Note: the PDK is modified. The flow below ran on ASAP7 with modified .lib files, in which the cells' delays, pin capacitances and power were randomly rescaled. The results are therefore not those of the original ASAP7. The other PDK files (.lef, .gds, wire RC) are unchanged.

`src/rtl/control_unit.sv`:
```
// Hardwired control sequencer: T0-T2 instruction fetch, then IR-decoded execute
// steps for ALU, unary, mul/div, nop, halt and undefined opcodes.
module control_unit #(
    parameter int NREG = 16,
    parameter int OPW  = 5
) (
    input  logic            clk,
    input  logic            clr,
    input  logic [31:0]     IR,
    input  logic            mem_rdy,
    output logic            PCout,
    output logic            MARin,
    output logic            incPC,
    output logic            Zin,
    output logic            ZLowOut,
    output logic            ZHighOut,
    output logic            PCin,
    output logic            Read,
    output logic            MDRin,
    output logic            MDRout,
    output logic            IRin,
    output logic            Yin,
    output logic            HIin,
    output logic            LOin,
    output logic [NREG-1:0] Rin,
    output logic [NREG-1:0] Rout,
    output logic [OPW-1:0]  opcode,
    output logic            run,
    output logic            illegal
);

    localparam logic [3:0] S_RST  = 4'd0;
    localparam logic [3:0] S_T0   = 4'd1;
    localparam logic [3:0] S_T1   = 4'd2;
    localparam logic [3:0] S_T2   = 4'd3;
    localparam logic [3:0] S_T3   = 4'd4;
    localparam logic [3:0] S_T4   = 4'd5;
    localparam logic [3:0] S_T5   = 4'd6;
    localparam logic [3:0] S_T6   = 4'd7;
    localparam logic [3:0] S_HALT = 4'd8;

    localparam logic [OPW-1:0] OP_ADD  = OPW'(5'b00011);
    localparam logic [OPW-1:0] OP_SUB  = OPW'(5'b00100);
    localparam logic [OPW-1:0] OP_SHR  = OPW'(5'b00101);
    localparam logic [OPW-1:0] OP_SHL  = OPW'(5'b00110);
    localparam logic [OPW-1:0] OP_ROR  = OPW'(5'b00111);
    localparam logic [OPW-1:0] OP_ROL  = OPW'(5'b01000);
    localparam logic [OPW-1:0] OP_AND  = OPW'(5'b01001);
    localparam logic [OPW-1:0] OP_OR   = OPW'(5'b01010);
    localparam logic [OPW-1:0] OP_MUL  = OPW'(5'b01110);
    localparam logic [OPW-1:0] OP_DIV  = OPW'(5'b01111);
    localparam logic [OPW-1:0] OP_NEG  = OPW'(5'b10000);
    localparam logic [OPW-1:0] OP_NOT  = OPW'(5'b10001);
    localparam logic [OPW-1:0] OP_NOP  = OPW'(5'b11010);
    localparam logic [OPW-1:0] OP_HALT = OPW'(5'b11011);

    logic [3:0]     state_q, state_d;
    logic [OPW-1:0] op;
    logic [3:0]     ra, rb, rc;
    logic           is_alu3, is_unary, is_muldiv, is_halt, is_nop, is_illegal;
    logic           unused_ir;

    assign op        = IR[31:32-OPW];
    assign ra        = IR[26:23];
    assign rb        = IR[22:19];
    assign rc        = IR[18:15];
    assign unused_ir = ^IR[14:0];

    function automatic logic [NREG-1:0] onehot(input logic [3:0] idx);
        return NREG'(1) << idx;
    endfunction

    always_comb begin
        is_alu3   = 1'b0;
        is_unary  = 1'b0;
        is_muldiv = 1'b0;
        is_halt   = 1'b0;
        is_nop    = 1'b0;
        case (op)
            OP_ADD, OP_SUB, OP_SHR, OP_SHL,
            OP_ROR, OP_ROL, OP_AND, OP_OR:  is_alu3   = 1'b1;
            OP_NEG, OP_NOT:                 is_unary  = 1'b1;
            OP_MUL, OP_DIV:                 is_muldiv = 1'b1;
            OP_NOP:                         is_nop    = 1'b1;
            OP_HALT:                        is_halt   = 1'b1;
            default: ;
        endcase
        is_illegal = !(is_alu3 || is_unary || is_muldiv || is_nop || is_halt);
    end

    // IR is only valid from T3 on, so every class (nop included) passes through T3.
    always_comb begin
        state_d = state_q;
        case (state_q)
            S_RST:  state_d = S_T0;
            S_T0:   state_d = S_T1;
            S_T1:   state_d = mem_rdy ? S_T2 : S_T1;
            S_T2:   state_d = S_T3;
            S_T3: begin
                if (is_alu3 || is_unary || is_muldiv) state_d = S_T4;
                else if (is_halt)                     state_d = S_HALT;
                else                                  state_d = S_T0;
            end
            S_T4:   state_d = is_unary ? S_T0 : S_T5;
            S_T5:   state_d = is_muldiv ? S_T6 : S_T0;
            S_T6:   state_d = S_T0;
            S_HALT: state_d = S_HALT;
            default: state_d = S_RST;
        endcase
    end

    always_ff @(posedge clk) begin
        if (clr) state_q <= S_RST;
        else     state_q <= state_d;
    end

    always_comb begin
        PCout    = 1'b0;
        MARin    = 1'b0;
        incPC    = 1'b0;
        Zin      = 1'b0;
        ZLowOut  = 1'b0;
        ZHighOut = 1'b0;
        PCin     = 1'b0;
        Read     = 1'b0;
        MDRin    = 1'b0;
        MDRout   = 1'b0;
        IRin     = 1'b0;
        Yin      = 1'b0;
        HIin     = 1'b0;
        LOin     = 1'b0;
        Rin      = '0;
        Rout     = '0;
        opcode   = '0;
        illegal  = 1'b0;
        run      = (state_q >= S_T0) && (state_q <= S_T6);
        case (state_q)
            S_T0: begin
                PCout = 1'b1; MARin = 1'b1; incPC = 1'b1; Zin = 1'b1;
            end
            S_T1: begin
                ZLowOut = 1'b1; PCin = 1'b1; Read = 1'b1; MDRin = 1'b1;
            end
            S_T2: begin
                MDRout = 1'b1; IRin = 1'b1;
            end
            S_T3: begin
                if (is_alu3) begin
                    Rout = onehot(rb); Yin = 1'b1;
                end else if (is_unary) begin
                    Rout = onehot(rb); opcode = op; Zin = 1'b1;
                end else if (is_muldiv) begin
                    Rout = onehot(ra); Yin = 1'b1;
                end
                illegal = is_illegal;
            end
            S_T4: begin
                if (is_alu3) begin
                    Rout = onehot(rc); opcode = op; Zin = 1'b1;
                end else if (is_unary) begin
                    ZLowOut = 1'b1; Rin = onehot(ra);
                end else begin
                    Rout = onehot(rb); opcode = op; Zin = 1'b1;
                end
            end
            S_T5: begin
                ZLowOut = 1'b1;
                if (is_muldiv) LOin = 1'b1;
                else           Rin  = onehot(ra);
            end
            S_T6: begin
                ZHighOut = 1'b1; HIin = 1'b1;
            end
            default: ;
        endcase
    end

endmodule
```
`config.mk`:
```
export PLATFORM = asap7
export DESIGN_NAME = control_unit
export DESIGN_NICKNAME = d
export VERILOG_FILES = /design/src/rtl/control_unit.sv
export SDC_FILE = /design/constraint.sdc
export NUM_CORES = 1
export LEC_CHECK = 0
export ABC_AREA = 1
export BUFFER_PORTS_ARGS = -buffer_cell BUFx2_ASAP7_75t_R
export CAP_MARGIN = 30
export CELL_PAD_IN_SITES_DETAIL_PLACEMENT = 0
export CELL_PAD_IN_SITES_GLOBAL_PLACEMENT = 2
export CORE_MARGIN = 3
export CORE_UTILIZATION = 26
export CORNER = WC
export DETAILED_ROUTE_END_ITERATION = 7
export HOLD_SLACK_MARGIN = 6.0
export PLACE_DENSITY_LB_ADDON = 0.1
export SLEW_MARGIN = 40
export SYNTH_ARGS = -nofsm -noshare
export SYNTH_HDL_FRONTEND = slang
export SYNTH_SLANG_ARGS = --single-unit
export WC_NLDM_LIB_FILES = /design/modified/asap7sc7p5t_AO_RVT_SS_nldm_211120.lib /design/modified/asap7sc7p5t_INVBUF_RVT_SS_nldm_220122.lib /design/modified/asap7sc7p5t_OA_RVT_SS_nldm_211120.lib /design/modified/asap7sc7p5t_SIMPLE_RVT_SS_nldm_211120.lib /design/modified/asap7sc7p5t_SEQ_RVT_SS_nldm_220123.lib
```
`constraint.sdc`:
```
# times in ps, capacitances in fF
create_clock -name clk -period 180 [get_ports clk]
set_input_delay 0 -clock clk [delete_from_list [all_inputs] [get_ports clk]]
set_output_delay 0 -clock clk [all_outputs]
set_load 10 [all_outputs]
```
`asap7_excerpts/config.mk`:
```
# Some lines of asap7/config.mk
# The design's config.mk overrides what is set with ?=.
export DONT_USE_CELLS          = *x1p*_ASAP7* *xp*_ASAP7*
export DONT_USE_CELLS          += SDF* ICG*
export MIN_ROUTING_LAYER       ?= M2
export MIN_CLK_ROUTING_LAYER   ?= M4
export MAX_ROUTING_LAYER       ?= M7
```
`asap7_excerpts/tech.lef`:
```
# Some lines of asap7/lef/asap7_tech_1x_201209.lef
LAYER M1
  TYPE ROUTING ;
  DIRECTION VERTICAL ;
  PITCH 0.036 ;
  WIDTH 0.018 ;
END M1
LAYER M2
  TYPE ROUTING ;
  DIRECTION HORIZONTAL ;
  WIDTH 0.018 ;
  PITCH 0.045 0.036 ;
END M2
LAYER M3
  TYPE ROUTING ;
  DIRECTION VERTICAL ;
  PITCH 0.036 ;
  WIDTH 0.018 ;
END M3
LAYER M4
  TYPE ROUTING ;
  DIRECTION HORIZONTAL ;
  PITCH 0.048 ;
  WIDTH 0.024 ;
END M4
LAYER M5
  TYPE ROUTING ;
  DIRECTION VERTICAL ;
  PITCH 0.048 ;
  WIDTH 0.024 ;
END M5
LAYER M6
  TYPE ROUTING ;
  DIRECTION HORIZONTAL ;
  PITCH 0.064 ;
  WIDTH 0.032 ;
END M6
LAYER M7
  TYPE ROUTING ;
  DIRECTION VERTICAL ;
  PITCH 0.064 ;
  WIDTH 0.032 ;
  TYPE ROUTING ;
  DIRECTION VERTICAL ;
END M7
# Some lines of asap7/lef/asap7sc7p5t_28_R_1x_220121a.lef
SITE asap7sc7p5t
  CLASS CORE ;
  SIZE 0.054 BY 0.270 ;
END asap7sc7p5t
```
`asap7_excerpts/setRC.tcl`:
```
# Some lines of asap7/setRC.tcl
# kohm/um and fF/um, for estimates until the routed wires are extracted.
set_layer_rc -layer M2 -resistance 4.62311E-02 -capacitance 1.84542E-01
set_layer_rc -layer M3 -resistance 3.63251E-02 -capacitance 1.53955E-01
set_layer_rc -layer M4 -resistance 2.03083E-02 -capacitance 1.89434E-01
set_layer_rc -layer M5 -resistance 1.93005E-02 -capacitance 1.71593E-01
set_layer_rc -layer M6 -resistance 1.18619E-02 -capacitance 1.76146E-01
set_layer_rc -layer M7 -resistance 1.25311E-02 -capacitance 1.47030E-01
set_wire_rc -signal -resistance 3.23151E-02 -capacitance 1.73323E-01
set_wire_rc -clock -resistance 5.13971E-02 -capacitance 1.44549E-01
```
`asap7_excerpts/modified/cells.lib`:
```
/* modified .lib (not the original values) */
/* An excerpt, not the whole library; the values are the modified ones that the flow read. Cells:
   for some kinds of gate, the type with the most instances after synthesis of the first run. Some
   cells of the worst setup path after synthesis of the first run are included. Some of that path's
   arcs have their delay table, with only the index points near the path's slews and loads. The
   other tables are samples, cut to their first index points. All files have the units and
   conditions of the first. Everything else is left out. */
/* /design/modified/asap7sc7p5t_AO_RVT_SS_nldm_211120.lib (modified) */
library (asap7sc7p5t_AO_RVT_SS_nldm_211120) {
  delay_model : table_lookup;
  capacitive_load_unit (1,ff);
  leakage_power_unit : "1pW";
  time_unit : "1ps";
  voltage_unit : "1V";
  nom_voltage : 0.63;
  lu_table_template (delay_template_7x7_x1) {
    variable_1 : input_net_transition;
    variable_2 : total_output_net_capacitance;
  }
  cell (AO21x1_ASAP7_75t_R) {
    area : 0.08748;
    leakage_power () {
      value : 1005.21;
    }
    pin (Y) {
      direction : output;
      function : "(A1 * A2) + (B)";
      timing () {
        related_pin : "A1";
        timing_sense : positive_unate;
        timing_type : combinational;
        cell_rise (delay_template_7x7_x1) {
          index_1 ("5, 10");
          index_2 ("0.72, 1.44, 2.88");
          values ( \
            "22.8133, 27.6678, 36.6117", \
            "23.9807, 28.8381, 37.7807" \
          );
        }
      }
    }
    pin (A1) {
      direction : input;
      capacitance : 0.576247;
    }
    pin (A2) {
      direction : input;
      capacitance : 0.591642;
    }
    pin (B) {
      direction : input;
      capacitance : 0.592638;
    }
  }
}
/* /design/modified/asap7sc7p5t_INVBUF_RVT_SS_nldm_220122.lib (modified) */
library (asap7sc7p5t_INVBUF_RVT_SS_nldm_211120) {
  lu_table_template (delay_template_7x7_x1) {
    variable_1 : input_net_transition;
    variable_2 : total_output_net_capacitance;
  }
  cell (BUFx2_ASAP7_75t_R) {
    area : 0.0729;
    leakage_power () {
      value : 1357.85;
    }
    pin (Y) {
      direction : output;
      function : "A";
      timing () {
        related_pin : "A";
        timing_sense : positive_unate;
        timing_type : combinational;
        cell_rise (delay_template_7x7_x1) {
          index_1 ("5, 10, 20");
          index_2 ("1.44, 2.88");
          values ( \
            "15.8646, 19.3081", \
            "17.0977, 20.5566", \
            "19.433, 22.8608" \
          );
        }
      }
    }
    pin (A) {
      direction : input;
      capacitance : 0.52676;
    }
  }
  cell (INVx1_ASAP7_75t_R) {
    area : 0.04374;
    leakage_power () {
      value : 240.434;
    }
    pin (Y) {
      direction : output;
      function : "!A";
      timing () {
        related_pin : "A";
        timing_sense : negative_unate;
        timing_type : combinational;
        cell_fall (delay_template_7x7_x1) {
          index_1 ("10, 20, 40, 80");
          index_2 ("1.44, 2.88");
          values ( \
            "8.624, 13.1273", \
            "11.0484, 15.5256", \
            "15.0614, 20.4315", \
            "20.6431, 28.1778" \
          );
        }
      }
    }
    pin (A) {
      direction : input;
      capacitance : 0.555615;
    }
  }
}
/* /design/modified/asap7sc7p5t_OA_RVT_SS_nldm_211120.lib (modified) */
library (asap7sc7p5t_OA_RVT_SS_nldm_211120) {
  lu_table_template (delay_template_7x7_x1) {
    variable_1 : input_net_transition;
    variable_2 : total_output_net_capacitance;
  }
  power_lut_template (power_template_7x7_x1) {
    variable_1 : input_transition_time;
    variable_2 : total_output_net_capacitance;
  }
  cell (OAI21x1_ASAP7_75t_R) {
    area : 0.11664;
    leakage_power () {
      value : 1393.72;
    }
    pin (Y) {
      direction : output;
      function : "(!A1 * !A2) + (!B)";
      timing () {
        related_pin : "A1";
        timing_sense : negative_unate;
        timing_type : combinational;
        cell_rise (delay_template_7x7_x1) {
          index_1 ("5, 10");
          index_2 ("0.72, 1.44, 2.88");
          values ( \
            "8.6139, 11.2793, 16.5283", \
            "9.41805, 12.0708, 17.3576" \
          );
        }
      }
      internal_power () {
        related_pin : "B";
        when : "(!A1 * A2)";
        rise_power (power_template_7x7_x1) {
          index_1 ("5, 10, 20");
          index_2 ("0.72, 1.44");
          values ( \
            "0.354026, 0.358455", \
            "0.347733, 0.352153", \
            "0.339247, 0.345201" \
          );
        }
      }
    }
    pin (A1) {
      direction : input;
      capacitance : 0.874004;
    }
    pin (A2) {
      direction : input;
      capacitance : 0.743212;
    }
    pin (B) {
      direction : input;
      capacitance : 0.992426;
    }
  }
}
/* /design/modified/asap7sc7p5t_SIMPLE_RVT_SS_nldm_211120.lib (modified) */
library (asap7sc7p5t_SIMPLE_RVT_SS_nldm_211120) {
  lu_table_template (delay_template_7x7_x1) {
    variable_1 : input_net_transition;
    variable_2 : total_output_net_capacitance;
  }
  power_lut_template (power_template_7x7_x1) {
    variable_1 : input_transition_time;
    variable_2 : total_output_net_capacitance;
  }
  cell (AND2x2_ASAP7_75t_R) {
    area : 0.08748;
    leakage_power () {
      value : 1061.48;
    }
    pin (Y) {
      direction : output;
      function : "(A * B)";
      timing () {
        related_pin : "B";
        timing_sense : positive_unate;
        timing_type : combinational;
        cell_rise (delay_template_7x7_x1) {
          index_1 ("20, 40");
          index_2 ("5.76, 11.52, 23.04");
          values ( \
            "30.0973, 41.7967, 64.7968", \
            "33.9704, 45.664, 68.6886" \
          );
        }
      }
    }
    pin (A) {
      direction : input;
      capacitance : 0.407221;
    }
    pin (B) {
      direction : input;
      capacitance : 0.446253;
    }
  }
  cell (NAND2x1_ASAP7_75t_R) {
    area : 0.08748;
    leakage_power () {
      value : 652.736;
    }
    pin (Y) {
      direction : output;
      function : "(!A) + (!B)";
      timing () {
        related_pin : "A";
        timing_sense : negative_unate;
        timing_type : combinational;
        cell_rise (delay_template_7x7_x1) {
          index_1 ("10, 20, 40");
          index_2 ("5.76, 11.52");
          values ( \
            "43.5578, 76.0221", \
            "46.7585, 79.2083", \
            "53.1105, 85.656" \
          );
        }
      }
      internal_power () {
        related_pin : "B";
        rise_power (power_template_7x7_x1) {
          index_1 ("5, 10, 20");
          index_2 ("0.72, 1.44, 2.88");
          values ( \
            "0.191994, 0.197999, 0.202368", \
            "0.184109, 0.191628, 0.196836", \
            "0.177986, 0.182042, 0.189634" \
          );
        }
      }
    }
    pin (A) {
      direction : input;
      capacitance : 0.934148;
    }
    pin (B) {
      direction : input;
      capacitance : 0.933688;
    }
  }
  cell (NOR2x1_ASAP7_75t_R) {
    area : 0.08748;
    leakage_power () {
      value : 689.79;
    }
    pin (Y) {
      direction : output;
      function : "(!A * !B)";
      timing () {
        related_pin : "B";
        timing_sense : negative_unate;
        timing_type : combinational;
        cell_rise (delay_template_7x7_x1) {
          index_1 ("10, 20");
          index_2 ("2.88, 5.76");
          values ( \
            "16.817, 28.0221", \
            "18.6789, 29.8859" \
          );
        }
      }
      internal_power () {
        related_pin : "B";
        rise_power (power_template_7x7_x1) {
          index_1 ("5, 10");
          index_2 ("0.72, 1.44, 2.88");
          values ( \
            "0.195179, 0.198019, 0.199579", \
            "0.189946, 0.193353, 0.196203" \
          );
        }
      }
    }
    pin (A) {
      direction : input;
      capacitance : 0.846185;
    }
    pin (B) {
      direction : input;
      capacitance : 0.860089;
    }
  }
  cell (OR4x1_ASAP7_75t_R) {
    area : 0.10206;
    leakage_power () {
      value : 351.203;
    }
    pin (Y) {
      direction : output;
      function : "(A) + (B) + (C) + (D)";
      timing () {
        related_pin : "A";
        timing_sense : positive_unate;
        timing_type : combinational;
        cell_rise (delay_template_7x7_x1) {
          index_1 ("5, 10");
          index_2 ("0.72, 1.44");
          values ( \
            "16.6266, 20.8354", \
            "18.2428, 22.4525" \
          );
        }
      }
    }
    pin (A) {
      direction : input;
      capacitance : 0.570608;
    }
    pin (B) {
      direction : input;
      capacitance : 0.525176;
    }
    pin (C) {
      direction : input;
      capacitance : 0.521029;
    }
    pin (D) {
      direction : input;
      capacitance : 0.540694;
    }
  }
}
/* /design/modified/asap7sc7p5t_SEQ_RVT_SS_nldm_220123.lib (modified) */
library (asap7sc7p5t_SEQ_RVT_SS_nldm_220123) {
  lu_table_template (delay_template_7x7) {
    variable_1 : input_net_transition;
    variable_2 : total_output_net_capacitance;
  }
  cell (DFFHQNx1_ASAP7_75t_R) {
    area : 0.2916;
    leakage_power () {
      value : 1794.5;
    }
    pin (QN) {
      direction : output;
      function : "IQN";
      timing () {
        related_pin : "CLK";
        timing_sense : non_unate;
        timing_type : rising_edge;
        cell_rise (delay_template_7x7) {
          index_1 ("5, 10, 20");
          index_2 ("1.44, 2.88");
          values ( \
            "52.8089, 61.4423", \
            "54.0522, 62.6896", \
            "56.5881, 65.2223" \
          );
        }
      }
    }
    pin (CLK) {
      direction : input;
      capacitance : 0.375176;
    }
    pin (D) {
      direction : input;
      capacitance : 0.44077;
    }
    ff (IQN,IQNN) {
      clocked_on : "CLK";
      next_state : "!D";
    }
  }
}
```
# results with the modified .lib
# Use of the excerpt's cells after synthesis of the first run
# synth_cells_by_type
cell,n,area_um2
INVx1,61,2.668
OAI21x1,60,6.998
NOR2x1,57,4.986
NAND2x1,31,2.712
AND2x2,24,2.100
BUFx2,18,1.312
DFFHQNx1,4,1.166
OR4x1,1,0.102
AO21x1,1,0.087
other types (15),81,10.060
total,338,32.193

# Worst setup path after synthesis of the first run, arc by arc
# OpenSTA, ideal clock, no wires.
# synth_path_start
path_kind,flip-flop to output port
launch_clk_at_ps,0.0
# synth_path_arcs
cell,arc,edge_in_out,input_transition_ps,fanout,output_load_fF,cell_delay_ps
DFFHQNx1,CLK to QN,rise to rise,0.0,4,2.33,56.9
INVx1,A to Y,rise to fall,35.4,3,1.87,15.7
NOR2x1,B to Y,fall to rise,17.1,6,3.74,21.5
AND2x2,B to Y,rise to rise,37.2,4,11.61,45.3
INVx1,A to Y,rise to fall,55.0,2,1.80,18.7
NAND2x1,A to Y,fall to rise,19.9,1,10.00,70.6
# synth_path_end
t_arrival_ps,228.7
required_time_ps,180.0
setup_slack_ps,-48.7

# results with the modified .lib
==> results of run 1 <==
-- stage by stage --
stage	hold WS (ps)	total power [mW]	TNS, ps
CTS	9.31	0.415	-2923
detailed placement	37.0	0.316	-1242
floorplan	13.4	0.243	-1239
global placement	36.6	0.317	-1198
global route	13.0	0.474	-3172
finish	10.1	0.458	-2732
-- worst paths after layout --
path | start | to | slack, ps | cells after the start
min reg2reg | state_q[3] | state_q[1] | 95 | 5
max reg2reg | state_q[0] | state_q[2] | -24 | 10
max | state_q[3] | Zin | -65 | 8
min | clr | state_q[1] | 10 | 7
-- power by group --
group | switching [mW] | leakage (nW) | internal, mW | total, mW
sequential | 0.00379 | 6.16 | 0.0256 | 0.0294
combinational | 0.183 | 566 | 0.203 | 0.387
clock | 0.00722 | 3.56 | 0.0353 | 0.0426
total | 0.194 | 576 | 0.264 | 0.458
-- cell usage in the layout (no fill, tap or decap) --
cell      count
OAI21x1      60
BUFx6f       60
INVx1        57
NOR2x1       47
BUFx2        47
NAND2x1      28
AND2x2       20
AND3x1       18
NOR3x1       17
OAI22x1      16
BUFx3        15
NOR2x2       14
INVx2         6
NAND2x2       5
AND2x4        4
NAND3x1       4
BUFx12f       4
DFFHQNx1      4
OA21x2        3
AND4x1        3
BUFx4         3
AND2x6        1
INVx4         1
OR3x1         1
INVx3         1
AND4x2        1
OR4x1         1
AO21x1        1
-- cell families after synthesis --
kind of cell    Yosys count
compound gates           80
simple gates            163
flops                     4
buf+inv                  91
-- cell usage after synthesis (all sizes together) --
cell type,n,area share (%)
AND2,25,7.0
AND3,18,4.9
AND4,4,1.3
AO21,1,0.27
BUF,26,6.7
DFFHQN,4,3.6
INV,65,9.1
NAND2,33,9.3
NAND3,4,2.0
NOR2,60,17
NOR3,17,8.5
OA21,3,0.95
OAI21,60,22
OAI22,16,7.2
OR3,1,0.27
OR4,1,0.32
-- layout make-up --
| type | count | area, um2 |
|---|---|---|
| multi-input cells | 244 | 27.1 |
| repair buffers | 126 | 14.5 |
| fillers | 696 | 71.1 |
| clock buffers | 3 | 0.306 |
| well taps | 80 | 2.33 |
| flip-flops and latches | 4 | 1.17 |
| inverters | 65 | 3.00 |
-- routing by layer --
layer | GRT usage, % | vias up
M5 | 1.61 | 2
M2 | 9.77 | 1541
M4 | 1.69 | 35
M3 | 6.63 | 107
M1 | - | 1278
M6 | 0 | 0
M7 | 0 | -
-- worst max-delay path: stages, from the launching register on --
cell	delay, ps
DFFHQNx1	56
INVx2	13
NOR2x2	13
AND2x4	20
NAND2x2	18
BUFx3	20
OA21x2	27
NAND2x2	13
BUFx6f	21
-- timing repair --
item / in CTS / in global routing
setup endpoints to repair: 57 / 57
hold endpoints to repair: 4 / 0
gates cloned: 0 / 1
pin swaps: 5 / 7
setup buffers: 7 / 9
resized for setup: 171 / 23
hold buffers: 2 / 0
==> impl_results.md, run 1 <==
- Diode count: 0
- FP Rows: 40
- Wire length on M2: between 400 and 500 um
- Die X: 17.1 um
- Utilization after layout: about two fifths
- Final Hold Viols: 0
- Die Span Y: approximately 17 um
- Largest Register: state_q
- Clk_skew: a little over 0.5 ps
- Finished Layout Cells: 522
- Max Cap Violations: 0
- Post-Layout Inst Area: around 48 um2
- Largest registers: state_q x4
- Vias per inst: 5.68
- DRT iter0 DRCs: between 40 and 50
- Kind of critical path: flip-flop to primary output
- DRC Markers: 0
- Yosys warning total: 1
- Synthesized Nets: approximately 370
- Worst-path clk slew: 9 ps
- DRT Pass-1 Iters: 3
- Starting Density: ~27%
- Max VDD drop: approximately 0.009 V
- XOR/XNOR Fraction of Synth Area: 0%
- Proportion of layout cells with a drive suffix above 1: between 40% and 50%
- Drt total wl: 1020 um
- Largest net degree at the start of global routing: 20
- Worst EP required: 180 ps
- Fin. max-slew vios: 0
- Unique masters post-synth: 24
- Post-DP HPWL: 910 um
- Leak Pwr: 576 nW
- Hold Crit Class: input port to flip-flop
- GP Congestion: 0.559
- Clock root cell: BUFx4
- Synth-to-Final Area Change: 50.5%
- IO Pins: about 90
- Die ar.: 293 um2
- Final WS setup: -64.9 ps
- Core area: between 100 and 150 um2
- M3 Wirelength: between 300 and 400 um
- #FFs+latches synth: 4
- Worst-skew pair later-pin latency: 39 ps
- Clock buffer depth: 2
- Placed cell area: 41.8 um2
- TritonCTS clock tree: built
- First-pass GRT wire length: between 1500 and 2000 um
- Main combinational cell family by area after synthesis: simple AND/OR/NAND/NOR gates
- I/O Buffers: between 70 and 80
- Worst slew pin tran: 79.3 ps
- Slew margin rel.: 75.2%
- Setup Viol. Count Final: 57
- Worst EP arrival: 245 ps
- H-Tree Depth: 1
- Compound-Gate Fraction of Synth Area: ~30%
- Simple-gate share of the synthesized area: 50.4%
- Number of flip-flops in the largest register: 4
- Via count: roughly 3k
- Fmax: between 4000 and 5000 MHz
- Dpl ws: -34.3 ps
- Syn avg cell area: approximately 0.095 um2
- Tot GR Track Use: ~4%
- Vias in the first global route: around 2.9k
- M4 wire length: between 80 and 90 um
- Startpoint Class: flip-flop
- Cts bufs inserted: 3
- Post-DR wirelength/cell: roughly 2.0 um
- DP Cell Count: just over 500
- Post-DRT Antenna Nets: 0
- CP endpoint kind: primary output
- Adder-cell share of the synthesized area: 0%
- Total gr overflow: 0
- RSZ-0062 raised after global routing: yes
- Share of the yosys chip area belonging to registers: 3.62%
- Mapped cell area: 32.2 um2
- Tcrit/Tclk final: 136%
- Pwr Density: 9460 nW/um2
- CTS Sinks: 4
- Synthesized instance count: 338
- Fin nets: 479
- Failing checks: setup timing
- Outcome: complete, but fails checks
- Period minus WS final: between 200 and 250 ps
- Max FO, Critical Path: 5
(Power assumes the default switching activity.)
==> run 2: changes to the inputs <==
--- a/config.mk
+++ b/config.mk
@@ -11,7 +11,7 @@
 export CELL_PAD_IN_SITES_DETAIL_PLACEMENT = 0
 export CELL_PAD_IN_SITES_GLOBAL_PLACEMENT = 2
 export CORE_MARGIN = 3
-export CORE_UTILIZATION = 26
+export CORE_UTILIZATION = 29
 export CORNER = WC
 export DETAILED_ROUTE_END_ITERATION = 7
 export HOLD_SLACK_MARGIN = 6.0
==> constraint.sdc (replaced) <==
# times in ps, capacitances in fF
create_clock -name clk -period 230 [get_ports clk]
set_input_delay 0 -clock clk [delete_from_list [all_inputs] [get_ports clk]]
set_output_delay 0 -clock clk [all_outputs]
set_load 10 [all_outputs]
# results with the modified .lib
==> run 2 against run 1 <==
Compared with the run above: the flow still finishes with violations (setup timing); sequential share of layout area rose by 0.050 points; hold slack better by 2.8 ps; clock skew rose by 1.0 ps; register-to-register slack gained 45 ps; wire length is 1.5% higher; final cell count is 4.6% lower; via count decreased by 1.5%; utilization up 3.6 points; sequential power is 26% lower; die area is 6.8% lower; total power fell by 40%.
==> impl_results.md, run 2 (same netlist as run 1, synthesis figures left out) <==
- Worst hold endpoint: state_q[0]
- Kind of critical path: flip-flop to primary output
- Setup Viol. Count Final: 35 (-39%)
- Outcome: complete, but fails checks
- Die X: 16.5 um (-3.5%)
- Wire length on M2: 395 um (-18%)
- Via count: 2918 (-1.5%)
- Max VDD drop: 0.00433 V (-51%)
- Tot GR Track Use: 4.43% (+0.41 points)
- Largest registers: state_q x4
- Die ar.: 273 um2 (-6.8%)
- Failing checks: setup timing
- Cts bufs inserted: 3 (unchanged)
- Tcrit/Tclk final: 105%
- Highest-count cells in the layout ignoring fill and taps: INVx1, OAI21x1, BUFx2
- Hold Crit Class: input port to flip-flop
- Number of flip-flops in the largest register: 4 (unchanged)
- Post-DP HPWL: 886 um (-2.6%)
- Post-DR wirelength/cell: 2.09 um (+6.4%)
- M3 Wirelength: 500 um (+25%)
- Worst path bufs/invs: 3 (unchanged)
- Worst slew pin tran: 83.6 ps (+4.22 ps)
- Worst reg2reg path endpoint: state_q[2]
- Finished Layout Cells: 498 (-4.6%)
- Fin nets: 459 (-4.2%)
- Max stage delay on crit path: 55 ps (about the same)
- M4 wire length: 83 um (unchanged)
- Slew margin rel.: 73.9% (-1.3 points)
- H-Tree Depth: 1 (unchanged)
- Starting Density: 30.0% (+3.0 points)
- Drt total wl: 1040 um (+1.5%)
- DRT Pass-1 Iters: 4 (+1)
- Critical path's slowest cell: DFFHQNx1
- Utilization after layout: 44.2% (+3.6 points)
- Worst path most repeated cell: AND2x4
- Final Hold Viols: 0 (unchanged)
- Final WS setup: -11.3 ps (+53.6 ps)
- Leak Pwr: 581 nW (+0.92%)
- Dpl ws: 5.55 ps (+39.8 ps)
- FP Rows: 38 (-5.0%)
- DRC Markers: 0 (unchanged)
- Vias in the first global route: 2938 (+2.2%)
- Crit path max-delay family: simple AND/OR/NAND/NOR gates
- CP endpoint kind: primary output
- Clk_skew: 1.53 ps (+1.02 ps)
- RSZ-0062 raised after global routing: yes
- Pwr Density: 5820 nW/um2 (-38%)
- Hold Path Origin: mem_rdy
- Worst R2R Start: state_q[1]
- Worst-path clk slew: 9 ps (about the same)
- GP Congestion: 0.531 (-5.0%)
- Worst EP arrival: 241 ps (-4 ps)
- Vias per inst: 5.86 (+3.2%)
- Max Cap Violations: 0 (unchanged)
- Clock buffer depth: 2 (unchanged)
- Clock root cell: BUFx2
- Period minus WS final: around 240 ps
- Core area: 107 um2 (-10%)
- Post-DRT Antenna Nets: 0 (unchanged)
- Slack of the worst reg-to-reg path: 21 ps (+45 ps)
- Fmax: between 4000 and 5000 MHz
- DP Cell Count: 484 (-4.5%)
- Reg2reg path depth: 11 (+1)
- Diode count: 0 (unchanged)
- IO Pins: 88 (unchanged)
- Worst EP required: 230 ps (+50 ps)
- Worst-path cell chain: INVx2 -> BUFx3 -> AND2x4 -> NAND2x2 -> OA21x2 -> NOR2x2 -> AND2x4 -> BUFx12f
- Worst-skew pair later-pin latency: 31 ps (-8 ps)
- Largest net degree at the start of global routing: 20 (unchanged)
- Die Span Y: 16.5 um (-3.5%)
- DRT iter0 DRCs: 42 (-6.7%)
- Startpoint Class: flip-flop
- Max FO, Critical Path: 8 (+3)
- I/O Buffers: 72 (unchanged)
- Hold depth: 6 (-1)
- Proportion of layout cells with a drive suffix above 1: 38.9% (-3.0 points)
- Synth-to-Final Area Change: 47.5%
- First-pass GRT wire length: 1580 um (+1.2%)
- Largest Register: state_q
- CTS Sinks: 4 (unchanged)
- Total gr overflow: 0 (unchanged)
- TritonCTS clock tree: built
- Fin. max-slew vios: 0 (unchanged)
## run 2: changes by cell type in the layout (fill, tap and decap cells not counted), moves of 2 or more
cell and delta:
BUFx4 -3, AND2x2 -14, AND2x4 +15, BUFx12f +12, BUFx6f -34, NOR2x2 +3, NOR2x1 -3, INVx1 +3
BUFx3 -4, INVx2 -2, BUFx2 +8
## run 2: metal layers
| layer | global-route usage [%] | vias to the layer above | share of wire (%) |
|---|---|---|---|
| M4 | 2.15 | 46 | 8.0 |
| M1 | - | 1238 | - |
| M5 | 1.47 | 2 | 5.8 |
| M7 | 0 | - | 0 |
| M3 | 9.10 | 110 | 48 |
| M6 | 0 | 0 | 0 |
| M2 | 8.72 | 1522 | 38 |
## run 2: worst max path at each step
stage               startpoint       to  slack (ps)  cells after the start
floorplan           state_q[1]      Zin           1                      5
global placement    state_q[1]  Rin[14]           7                      8
detailed placement  state_q[1]  Rin[14]           6                      8
CTS                 state_q[1]   Rin[5]         -14                      8
global route        state_q[1]  Rout[9]         -22                      9
finish              state_q[1]   Rin[2]         -11                      8
## run 2: repair_timing
action / CTS / global route
endpoints found under the setup margin: 39 / 40
hold buffers: 2 / 0
endpoints found under the hold margin: 3 / 0
pin swaps: 11 / 12
gates resized for setup: 160 / 9
setup buffers: 8 / 0
cloned: 1 / 0
## run 2: layout make-up
| cell class | count | area [um2] |
|---|---|---|
| inverter | 65 | 2.95 |
| tap | 76 | 2.22 |
| multi-input combinational | 244 | 28.1 |
| timing repair buffer | 106 | 12.9 |
| fill | 630 | 60.0 |
| clock buffer | 3 | 0.219 |
| sequential | 4 | 1.17 |
## run 2: metrics by stage
| step | power [mW] | cell area [um2] | setup TNS [ps] | hold WS (ps) |
|---|---|---|---|---|
| final | 0.276 | 47.5 | -250 | 12.9 |
| after global routing | 0.287 | 47.5 | -610 | 15.1 |
| after CTS | 0.277 | 47.0 | -231 | 12.6 |
| after detailed placement | 0.226 | 39.6 | 0 | 36.0 |
| after global placement | 0.226 | 39.6 | 0 | 35.6 |
| after floorplan | 0.180 | 32.2 | 0 | 13.4 |
## run 2: power by group
group          internal [mW]  total [mW]  switching, mW
clock                 0.0156      0.0213        0.00573
combinational         0.0962       0.233          0.136
sequential            0.0201      0.0218        0.00176
## run 2: tightest hold or removal path: stages
cell	delay, ps
BUFx2	15
AND3x1	13
NOR2x1	9
OAI21x1	6
OAI21x1	8
INVx1	5
==> run 3: changes to the inputs <==
--- a/config.mk
+++ b/config.mk
@@ -10,8 +10,8 @@
 export CAP_MARGIN = 30
 export CELL_PAD_IN_SITES_DETAIL_PLACEMENT = 0
 export CELL_PAD_IN_SITES_GLOBAL_PLACEMENT = 2
-export CORE_MARGIN = 3
-export CORE_UTILIZATION = 29
+export CORE_MARGIN = 2.5
+export CORE_UTILIZATION = 26
 export CORNER = WC
 export DETAILED_ROUTE_END_ITERATION = 7
 export HOLD_SLACK_MARGIN = 6.0
==> constraint.sdc (replaced) <==
# times in ps, capacitances in fF
create_clock -name clk -period 200 [get_ports clk]
set_input_delay 0 -clock clk [delete_from_list [all_inputs] [get_ports clk]]
set_output_delay 0 -clock clk [all_outputs]
set_load 10 [all_outputs]
# results with the modified .lib
==> run 3 against run 2 <==
Compared with the run above: the run still ends with setup timing unresolved; sequential cell count stayed put; cell area down 0.68%; combinational power grew 34%; sequential share of layout area hardly changed; hold slack got worse by 3.5 ps; global-route usage grew 0.083 points; via count rose by 2.1%; utilization shrank 4.7 points; first-iteration DRC count is 29% higher; clock power up 82%; worst setup slack worse by 35 ps; largest cell class unchanged.
==> impl_results.md, run 3 (same netlist as run 1, synthesis figures left out) <==
- Outcome: complete, but fails checks
- Failing checks: setup timing
- Clk_skew: 0.541 ps (-0.990 ps)
- Proportion of layout cells with a drive suffix above 1: 39.3% (+0.40 points)
- Fin nets: 470 (+2.4%)
- Placed cell area: 41.2 um2 (+3.9%)
- Finished Layout Cells: 513 (+3.0%)
- Startpoint Class: flip-flop
- Leak Pwr: 556 nW (-4.4%)
- Cts bufs inserted: 3 (unchanged)
- Critical Path End: Zin
- Final Hold Viols: 0 (unchanged)
- Starting Density: 26.9% (-3.0 points)
- IO Pins: 88 (unchanged)
- DRT Pass-1 Iters: 4 (unchanged)
- Post-Layout Inst Area: 47.2 um2 (-0.68%)
- Tot GR Track Use: 4.51% (+0.083 points)
- Critical path's slowest cell: DFFHQNx1
- Pwr Density: 7980 nW/um2 (+37%)
- Die X: 16.1 um (-2.5%)
- Wire length on M2: 461 um (+17%)
- Worst-path cell chain: INVx2 -> NOR2x2 -> AND2x4 -> NAND2x2 -> BUFx3 -> OA21x2 -> NAND2x2 -> BUFx6f
- Dpl ws: -14.8 ps (-20.3 ps)
- Reg2reg path depth: 11 (unchanged)
- Worst reg2reg path endpoint: state_q[2]
- Diode count: 0 (unchanged)
- M3 Wirelength: 409 um (-18%)
- Tcrit/Tclk final: 123%
- Worst-skew pair later-pin latency: 40 ps (+8 ps)
- Critical Path Source: state_q[1]
- RSZ-0062 raised after global routing: yes
- DR top layer: M5
- Worst hold slack: 9.34 ps (-3.52 ps)
- Max VDD drop: 0.00627 V (+45%)
- Worst path most repeated cell: NAND2x2
- Post-DR wirelength/cell: 1.96 um (-6.1%)
- Post-DRT Antenna Nets: 0 (unchanged)
- Die ar.: 260 um2 (-4.9%)
- Via count: 2979 (+2.1%)
- Setup Viol. Count Final: 53 (+51%)
- First-pass GRT wire length: 1550 um (-2.4%)
- Worst slew pin tran: 81.8 ps (-1.72 ps)
- Vias in the first global route: 2841 (-3.3%)
- Worst EP required: 200 ps (-30 ps)
- Crit path depth: 8 (unchanged)
- Post-DP HPWL: 851 um (-3.9%)
- Max FO, Critical Path: 3 (-5)
- CP endpoint kind: primary output
- Largest registers: state_q x4
- FP Rows: 40 (+5.3%)
- Clock buffer depth: 2 (unchanged)
- Hold Path Origin: clr
- Worst-path clk slew: 10 ps (about the same)
- Largest Register: state_q
- Fill count: 680 (+7.9%)
- H-Tree Depth: 1 (unchanged)
- DP Cell Count: 498 (+2.9%)
- Hold Crit Class: input port to flip-flop
- Largest net degree at the start of global routing: 21 (+5.0%)
- Fin. max-slew vios: 0 (unchanged)
- Final WS setup: -46.6 ps (-35.3 ps)
- Worst path bufs/invs: 3 (unchanged)
- I/O Buffers: 72 (unchanged)
- Total gr overflow: 0 (unchanged)
- Clock root cell: BUFx4
- Synth-to-Final Area Change: 46.5%
- TritonCTS clock tree: built
- Crit path max-delay family: simple AND/OR/NAND/NOR gates
- Kind of critical path: flip-flop to primary output
- Commonest non-fill, non-tap cell in the layout: OAI21x1
- Max stage delay on crit path: 57 ps (+2 ps)
- DRT iter0 DRCs: 54 (+29%)
- Drt total wl: 1010 um (-3.3%)
- Core area: 120 um2 (+11%)
- Slew margin rel.: 74.4% (+0.54 points)
- DRC Markers: 0 (unchanged)
- Area of the multi-input gates: 26.8 um2 (-4.4%)
- Worst R2R Start: state_q[3]
- Number of flip-flops in the largest register: 4 (unchanged)
- Power, Total: 0.376 mW (+36%)
- Vias per inst: 5.81 (-0.89%)
- Highest-count cells in the layout ignoring fill and taps: OAI21x1, INVx1, BUFx6f
- Register area: 1.17 um2 (unchanged)
- Period minus WS final: about 250 ps
- CTS Sinks: 4 (unchanged)
- M4 wire length: 86 um (+3.6%)
- Slack of the worst reg-to-reg path: -16 ps (-38 ps)
- Die Span Y: 16.1 um (-2.5%)
- GP Congestion: 0.537 (+1.1%)
- Max Cap Violations: 0 (unchanged)
- Fmax: roughly 4000 MHz
- Worst EP arrival: 247 ps (+5 ps)
run 3: layout make-up:
type | instances | share of cell area [%]
repair buffers | 117 | 28.7
inverters | 65 | 6.31
multi-input cells | 244 | 56.9
clock buffers | 3 | 0.649
well taps | 80 | 4.95
flip-flops and latches | 4 | 2.47
run 3: routing by layer:
| metal | vias up | GRT usage (%) |
|---|---|---|
| M3 | 125 | 7.54 |
| M5 | 0 | 1.59 |
| M6 | 0 | 0 |
| M4 | 36 | 2.07 |
| M2 | 1558 | 10.9 |
| M1 | 1260 | - |
| M7 | - | 0 |
run 3: through the flow:
step           setup TNS, ps  utilization, %
2_1_floorplan           -506               -
3_3_place_gp            -453            34.4
3_5_place_dp            -453            34.4
4_1_cts                -1787            38.6
5_1_grt                -2145            39.4
6_report               -1745            39.4
run 3: timing repair:
| item | CTS | global route |
|---|---|---|
| hold buffers | 3 | 0 |
| resized for setup | 157 | 22 |
| endpoints found under the setup margin | 54 | 56 |
| pin swaps | 4 | 6 |
| cloned | 1 | 0 |
| setup buffers | 4 | 5 |
| hold endpoints to repair | 4 | 0 |
run 3: how the worst min path moves through the flow:
| stage | end | slack [ps] | cells past startpoint |
|---|---|---|---|
| 2_1_floorplan | state_q[3] | 13 | 3 |
| 3_3_place_gp | state_q[3] | 37 | 4 |
| 3_5_place_dp | state_q[1] | 37 | 6 |
| 4_1_cts | state_q[1] | 10 | 7 |
| 5_1_grt | state_q[3] | 13 | 5 |
| 6_report | state_q[2] | 9 | 7 |
run 3: worst register-to-register path, stage delays in order, from the launching register on:
cell and delay [ps]:
DFFHQNx1 56, BUFx2 22, BUFx2 19, AND2x4 20, BUFx3 20, NAND2x2 17
BUFx2 19, OAI21x1 8, INVx1 9, OAI21x1 8, OAI21x1 9, INVx1 6
run 3: power breakdown:
group          total [mW]  internal, mW  switching [mW]  leakage (nW)
Combinational       0.312         0.151           0.161           546
Sequential         0.0252        0.0230         0.00218          6.16
Clock              0.0387        0.0318         0.00683          3.56
